## src/rtl/arm_regfile_sb_pkg.sv

```systemverilog
// Package arm_rf_pkg: default geometry of the ARM register file and the
// reset-value helper shared by the data array.
//   RF_DATA_W   : default register width
//   RF_ADDR_W   : default register address width
//   RF_NUM_REGS : default number of architectural registers (PC is external)
//   RF_NUM_RD   : default number of read ports
package arm_rf_pkg;

  localparam int RF_DATA_W   = 32;
  localparam int RF_ADDR_W   = 4;
  localparam int RF_NUM_REGS = 15;
  localparam int RF_NUM_RD   = 3;

  // Reset contents of register idx: its own index, or zero when reset_idx is 0.
  function automatic logic [31:0] rf_reset_val(input int idx, input int reset_idx);
    logic [31:0] val_s;
    if (reset_idx != 0) begin
      val_s = 32'(idx);
    end else begin
      val_s = 32'd0;
    end
    return val_s;
  endfunction

endpackage

```

## src/rtl/arm_regfile_sb_scoreboard.sv

```systemverilog
// rf_scoreboard: one pending bit per register plus per-read-port pending flags.
//   clk, rst           : clock, asynchronous active-low reset
//   claim_en/addr      : issue-time claim of a destination register
//   wa_en/addr, wb_en/addr : write-back ports, each clears the target's bit
//   rd_addr            : packed read addresses, ADDR_W bits per port
//   pend_vec           : registered pending bits
//   rd_pend            : per-port pending flag, masked by same-cycle write-back
module rf_scoreboard #(
  parameter int NUM_REGS = 15,
  parameter int ADDR_W   = 4,
  parameter int NUM_RD   = 3
) (
  input  logic                     clk,
  input  logic                     rst,
  input  logic                     claim_en,
  input  logic [ADDR_W-1:0]        claim_addr,
  input  logic                     wa_en,
  input  logic [ADDR_W-1:0]        wa_addr,
  input  logic                     wb_en,
  input  logic [ADDR_W-1:0]        wb_addr,
  input  logic [NUM_RD*ADDR_W-1:0] rd_addr,
  output logic [NUM_REGS-1:0]      pend_vec,
  output logic [NUM_RD-1:0]        rd_pend
);

  // One extra bit so NUM_REGS == 2**ADDR_W is representable.
  localparam logic [ADDR_W:0] LIMIT = (ADDR_W+1)'(NUM_REGS);

  logic [NUM_REGS-1:0] pend_r;

  // Pending bits: a claim beats a same-cycle write-back, otherwise a write clears.
  always_ff @(posedge clk or negedge rst) begin
    if (!rst) begin
      pend_r <= {NUM_REGS{1'b0}};
    end else begin
      for (int i = 0; i < NUM_REGS; i++) begin
        if (claim_en && (claim_addr == ADDR_W'(i))) begin
          pend_r[i] <= 1'b1;
        end else if ((wa_en && (wa_addr == ADDR_W'(i))) || (wb_en && (wb_addr == ADDR_W'(i)))) begin
          pend_r[i] <= 1'b0;
        end else begin
          pend_r[i] <= pend_r[i];
        end
      end
    end
  end

  assign pend_vec = pend_r;

  for (genvar gk = 0; gk < NUM_RD; gk++) begin : g_pend
    logic [ADDR_W-1:0] ra_s;
    logic              pend_bit_s;

    assign ra_s = rd_addr[gk*ADDR_W +: ADDR_W];

    // Bypassed data is already valid, so a same-cycle write masks the pending bit.
    always_comb begin
      pend_bit_s = 1'b0;
      if (rst && ({1'b0, ra_s} < LIMIT)) begin
        pend_bit_s = pend_r[ra_s]
                   & ~(wa_en & (wa_addr == ra_s))
                   & ~(wb_en & (wb_addr == ra_s));
      end else begin
        pend_bit_s = 1'b0;
      end
    end

    assign rd_pend[gk] = pend_bit_s;
  end

endmodule

```

## src/rtl/arm_regfile_sb.sv

```systemverilog
// arm_regfile_sb: ARM register file with write-to-read bypass and a register
// scoreboard.
//   clk, rst             : clock, asynchronous active-low reset
//   rd_addr / rd_data    : NUM_RD packed combinational read ports
//   rd_pend              : per-port "source has an outstanding claim"
//   wa_*                 : write port A (ALU/WB), wins over B on the same address
//   wb_*                 : write port B (load / base update)
//   claim_en/claim_addr  : destination claimed at issue
//   pend_vec             : registered pending bits
//   addr_err             : sticky flag for a write/claim to an address >= NUM_REGS
module arm_regfile_sb
  import arm_rf_pkg::*;
#(
  parameter int DATA_W    = RF_DATA_W,
  parameter int NUM_REGS  = RF_NUM_REGS,
  parameter int ADDR_W    = RF_ADDR_W,
  parameter int NUM_RD    = RF_NUM_RD,
  parameter int RESET_IDX = 1
) (
  input  logic                     clk,
  input  logic                     rst,
  input  logic [NUM_RD*ADDR_W-1:0] rd_addr,
  output logic [NUM_RD*DATA_W-1:0] rd_data,
  output logic [NUM_RD-1:0]        rd_pend,
  input  logic                     wa_en,
  input  logic [ADDR_W-1:0]        wa_addr,
  input  logic [DATA_W-1:0]        wa_data,
  input  logic                     wb_en,
  input  logic [ADDR_W-1:0]        wb_addr,
  input  logic [DATA_W-1:0]        wb_data,
  input  logic                     claim_en,
  input  logic [ADDR_W-1:0]        claim_addr,
  output logic [NUM_REGS-1:0]      pend_vec,
  output logic                     addr_err
);

  localparam logic [ADDR_W:0] LIMIT = (ADDR_W+1)'(NUM_REGS);

  logic [DATA_W-1:0] regs_r [NUM_REGS];
  logic              addr_err_r;
  logic              bad_access_s;

  assign bad_access_s = (wa_en    & ({1'b0, wa_addr}    >= LIMIT))
                      | (wb_en    & ({1'b0, wb_addr}    >= LIMIT))
                      | (claim_en & ({1'b0, claim_addr} >= LIMIT));

  // Data array: out-of-range addresses match no entry, so they never change state.
  always_ff @(posedge clk or negedge rst) begin
    if (!rst) begin
      for (int i = 0; i < NUM_REGS; i++) begin
        regs_r[i] <= DATA_W'(rf_reset_val(i, RESET_IDX));
      end
    end else begin
      for (int i = 0; i < NUM_REGS; i++) begin
        if (wa_en && (wa_addr == ADDR_W'(i))) begin
          regs_r[i] <= wa_data;
        end else if (wb_en && (wb_addr == ADDR_W'(i))) begin
          regs_r[i] <= wb_data;
        end else begin
          regs_r[i] <= regs_r[i];
        end
      end
    end
  end

  // Sticky address error, cleared only by reset.
  always_ff @(posedge clk or negedge rst) begin
    if (!rst) begin
      addr_err_r <= 1'b0;
    end else begin
      addr_err_r <= addr_err_r | bad_access_s;
    end
  end

  assign addr_err = addr_err_r;

  for (genvar gk = 0; gk < NUM_RD; gk++) begin : g_rd
    logic [ADDR_W-1:0] ra_s;
    logic [DATA_W-1:0] rdat_s;

    assign ra_s = rd_addr[gk*ADDR_W +: ADDR_W];

    // Read mux: A bypass, then B bypass, then array; no bypass while in reset.
    always_comb begin
      rdat_s = {DATA_W{1'b0}};
      if ({1'b0, ra_s} >= LIMIT) begin
        rdat_s = {DATA_W{1'b0}};
      end else if (rst && wa_en && (wa_addr == ra_s)) begin
        rdat_s = wa_data;
      end else if (rst && wb_en && (wb_addr == ra_s)) begin
        rdat_s = wb_data;
      end else begin
        rdat_s = regs_r[ra_s];
      end
    end

    assign rd_data[gk*DATA_W +: DATA_W] = rdat_s;
  end

  rf_scoreboard #(
    .NUM_REGS (NUM_REGS),
    .ADDR_W   (ADDR_W),
    .NUM_RD   (NUM_RD)
  ) u_sb (
    .clk        (clk),
    .rst        (rst),
    .claim_en   (claim_en),
    .claim_addr (claim_addr),
    .wa_en      (wa_en),
    .wa_addr    (wa_addr),
    .wb_en      (wb_en),
    .wb_addr    (wb_addr),
    .rd_addr    (rd_addr),
    .pend_vec   (pend_vec),
    .rd_pend    (rd_pend)
  );

endmodule
```

## config.mk

```make
export PLATFORM = asap7
export DESIGN_NAME = arm_regfile_sb
export DESIGN_NICKNAME = d
export VERILOG_FILES = /design/src/rtl/arm_regfile_sb_pkg.sv /design/src/rtl/arm_regfile_sb_scoreboard.sv /design/src/rtl/arm_regfile_sb.sv
export SDC_FILE = /design/constraint.sdc
export NUM_CORES = 2
export LEC_CHECK = 0
export ABC_AREA = 1
export BUFFER_PORTS_ARGS = -buffer_cell BUFx2_ASAP7_75t_R
export CAP_MARGIN = 20
export CELL_PAD_IN_SITES_DETAIL_PLACEMENT = 0
export CELL_PAD_IN_SITES_GLOBAL_PLACEMENT = 1
export CORE_AREA = 1 1 45.3 45.5
export CORNER = TC
export DETAILED_ROUTE_END_ITERATION = 8
export DIE_AREA = 0 0 46.3 46.5
export MAX_ROUTING_LAYER = M5
export PLACE_DENSITY = 0.75
export RECOVER_POWER = 25
export SLEW_MARGIN = 15
export SYNTH_ARGS = -nofsm -noshare
export SYNTH_HDL_FRONTEND = slang
export SYNTH_HIERARCHICAL = 1
export SYNTH_MINIMUM_KEEP_SIZE = 0
export SYNTH_SLANG_ARGS = --single-unit
export TNS_END_PERCENT = 10
```

## constraint.sdc

```tcl
# times in ps, capacitances in fF
create_clock -name clk -period 220 [get_ports clk]
set_input_delay 0 -clock clk [delete_from_list [all_inputs] [get_ports clk]]
set_output_delay 0 -clock clk [all_outputs]
set_load 1 [all_outputs]
```

==> summary.txt <==
Detailed routing
  – Final wirelength: 30300 um
  – DRC viols: 0
  – DR WL/cell: 3.68 um
  – Vias: 72083
  – Initial DRC count: 1445
  – Vias per inst: 8.75
  – DRT Pass-1 Iters: 4
  – Post-route ant nets: 0

Global route
  – Largest net degree at the start of global routing: 73
  – Total GRT Usage: 0.213
  – GR Overflow Total: 0
  – Vias in the first global route: 59678
  – Global-route wire length before repair: between 40000 and 50000 um

Critical path
  – Buf/Inv on CP: 1
  – FF-to-FF path depth: 3
  – CP Capture Type: output port
  – Worst Path Required: 220 ps
  – CP Launch Type: register
  – Crit Path Category: register to output port
  – RR Startpoint: u_sb/pend_vec[4]$_DFFE_PN0P_
  – Reg-to-reg setup timing slack: 49 ps
  – Critical-path cell list: AO21x1, OAI21x1, NOR2x1, NOR2x1, OAI21x1, AOI21x1, BUFx3
  – Crit path DAT: between 300 and 400 ps
  – Crit-path leading delay family: compound AO/OA/AOI/OAI gates
  – Crit. Startpoint: regs_r[367]$_DFFE_PN0P_
  – Critical-path top delay cell: DFFASRHQNx1
  – Critical Path Max Stage Delay: 74 ps
  – Critical Path Stages: 7
  – RR Endpoint: u_sb/pend_vec[4]$_DFFE_PN0P_
  – Maximum fanout along the worst path: 4

Die
  – Die width: 46.3 um
  – Initial Utilization: 0.398
  – Io pins: 208
  – Std-Cell Rows: 164
  – Die Y: ~47 um
  – Die Area: 0.00215 mm^2
  – Total core area: roughly 0.0020 mm^2

Status
  – Failing checks: max-slew violations, negative setup slack
  – Status: complete, but fails checks

Timing
  – Setup WS post-layout: -104 ps
  – Slew HR: -0.316
  – Final worst path period need: 324 ps
  – Final setup skew: 0 ps
  – Finish-stage setup viols: ~190
  – RSZ-0062 raised after global routing: yes
  – Final Cycle Share: 1.47
  – Fmax: ~3100 MHz
  – Slew Limit Fails: about 140
  – Fin. Hold Viols: 0
  – WHS: 12.1 ps
  – Worst slew pin tran: 421 ps

Pwr
  – P_int: 7.33 mW
  – Peak supply drop: ~8.7 mV
  – Clock Power Share: 0.241
  – Combinational cell fraction of total power: 0.439
  – Net switching power: 5.00 mW
  – Sw frac: 0.406
  – Seq pwr share: 0.320
  – Overall power: 12.3 mW
  – Power per cell area: 13600 mW/mm^2
  – Static Leakage: 709 nW

Logic synthesis
  – Mapped Area: 780 um^2
  – Yosys warnings: 33
  – Yosys reg bits: 496
  – Synth Flop Type: DFFASRHQNx1
  – Synth Instances: 6673
  – Register area share after synthesis: 0.241
  – Post-synth ARST share: 1.00
  – Post-synth top area cell: DFFASRHQNx1
  – Cell variety after synth: between 40 and 50
  – Synth area leaders: DFFASRHQNx1 (24%), OAI21x1 (15%), NOR2x1 (11%)
  – Syn Area/Cell: 0.117 um^2
  – Top cell type's share of synthesized area: 0.241

Hold path
  – Hold depth: 6
  – WHS Endpoint: regs_r[400]$_DFFE_PN0P_
  – Worst min path class: input pin to register
  – Hold path startpoint: wb_data[16]

Cells and area
  – Nets: approximately 7900
  – Register area: 188 um^2
  – Multi-input gate area: between 500 and 600 um^2
  – Most frequent cells in the layout: OAI21x1 (1027), NOR2x1 (944), NAND2x1 (738), AO21x1 (712), BUFx2 (497)
  – Most common cell after layout, fill and taps aside: OAI21x1
  – # diodes: 0
  – Fill count: 10222
  – Layout overhead on the synthesized area: 16.1%
  – Share of cells above drive strength 1: 0.257

Flow run
  – Max-cap violations: 0

CTS
  – Num CTS Buffers: 34
  – Clk buf depth: 3
  – Clock transition at path regs: 20 ps
  – Num Clock Sinks: 496
  – Clock Latency Late Sink: 87 ps
  – Root buffer cell: BUFx16f
  – CTS tree: built
  – # H-tree levels: 2

Placed design
  – Number of I/O port buffers: 207
  – Routability cong.: about 0.72
  – HPWL after DPL: about 22000 um
[power groups by stage]
stage | Combinational [mW] | Clock (mW) | Sequential [mW]
6_report | 5.42 | 2.97 | 3.95
2_1_floorplan | 4.07 | 0 | 3.82
3_5_place_dp | 5.12 | 0 | 3.95
3_3_place_gp | 5.06 | 0 | 3.95
4_1_cts | 5.33 | 2.95 | 3.92
5_1_grt | 5.61 | 3.03 | 3.98
[through the flow]
step	setup slack, ps	util	TNS [ps]	instance area [um^2]	cells
finish	-104	0.462	-9550	905	8235
detailed placement	-64.3	0.439	-25447	860	7830
global route	-110	0.462	-10269	905	8235
floorplan	-1.64	-	-54.5	801	7167
CTS	-110	0.462	-9336	905	8230
global placement	-63.5	0.439	-23920	860	7830
[routing by layer]
metal  GRT usage  vias up  wire length (um)
M2         0.386    40814             10100
M1             -    24015                 -
M3         0.339     6758             14800
M7             -        -                 0
M4        0.0502      496              4840
M5        0.0177        0               532
M6             -        0                 0
[cell families (layout without fill, tap and decap cells)]
kind of cell              count (synthesis)  in the layout  share of synthesized area
AOI/OAI and AO/OA                      2707           2707                      0.385
xor gates and xnor gates                 50             50                     0.0105
DFF                                     496            496                      0.241
buffers and inverters                  1111           1768                     0.0970
and+or+nand+nor                        2307           2307                      0.266
other                                     2            496                   0.000112
[Yosys cell counts, types with 14 or more instances]
cell	number
AND2x2	235
AND3x1	14
AO21x1	714
AO22x1	160
AOI211x1	96
AOI21x1	469
BUFx2	546
BUFx3	77
BUFx4f	24
BUFx6f	19
DFFASRHQNx1	496
INVx1	396
INVx2	19
NAND2x1	738
NAND2x2	22
NAND3x1	39
NOR2x1	947
OA21x2	224
OAI21x1	1027
OR3x1	281
XNOR2x2	15
XOR2x2	24
[registers in the layout, summed over array words and instances, names as in the netlist]
| signal | count |
|---|---|
| addr_err | 1 |
| u_sb/pend_vec | 15 |
| regs_r | 480 |
[worst max-delay path by stage]
stage | slack, ps | endpoint
floorplan | -2 | regs_r[60]$_DFFE_PN0P_
global placement | -63 | regs_r[249]$_DFFE_PN0P_
detailed placement | -64 | regs_r[249]$_DFFE_PN0P_
CTS | -110 | rd_data[78]
global route | -110 | rd_data[78]
finish | -104 | rd_data[15]
[area by class of cell]
type | instances | area share
Tie cell | 496 | 0.0240
Timing Repair Buffer | 1286 | 0.141
Sequential cell | 496 | 0.208
Clock buffer | 51 | 0.0197
Tap cell | 411 | 0.0132
Inverter | 423 | 0.0228
Clock inverter | 8 | 0.000805
Multi-Input combinational cell | 5064 | 0.570
[worst min-delay path, cell delays in order]
cell    delay, ps
BUFx2          19
BUFx2          20
BUFx2          18
BUFx3          21
AO21x1         20
AO21x1         19
[repair_timing]
action,CTS,global route
hold buffers,335,0
pin swaps,97,75
cloned,0,0
gates resized for setup,86,43
setup buffers,6,5
endpoints found under the hold margin,527,0
endpoints found under the setup margin,110,113
Power figures use the tool's default switching activity.
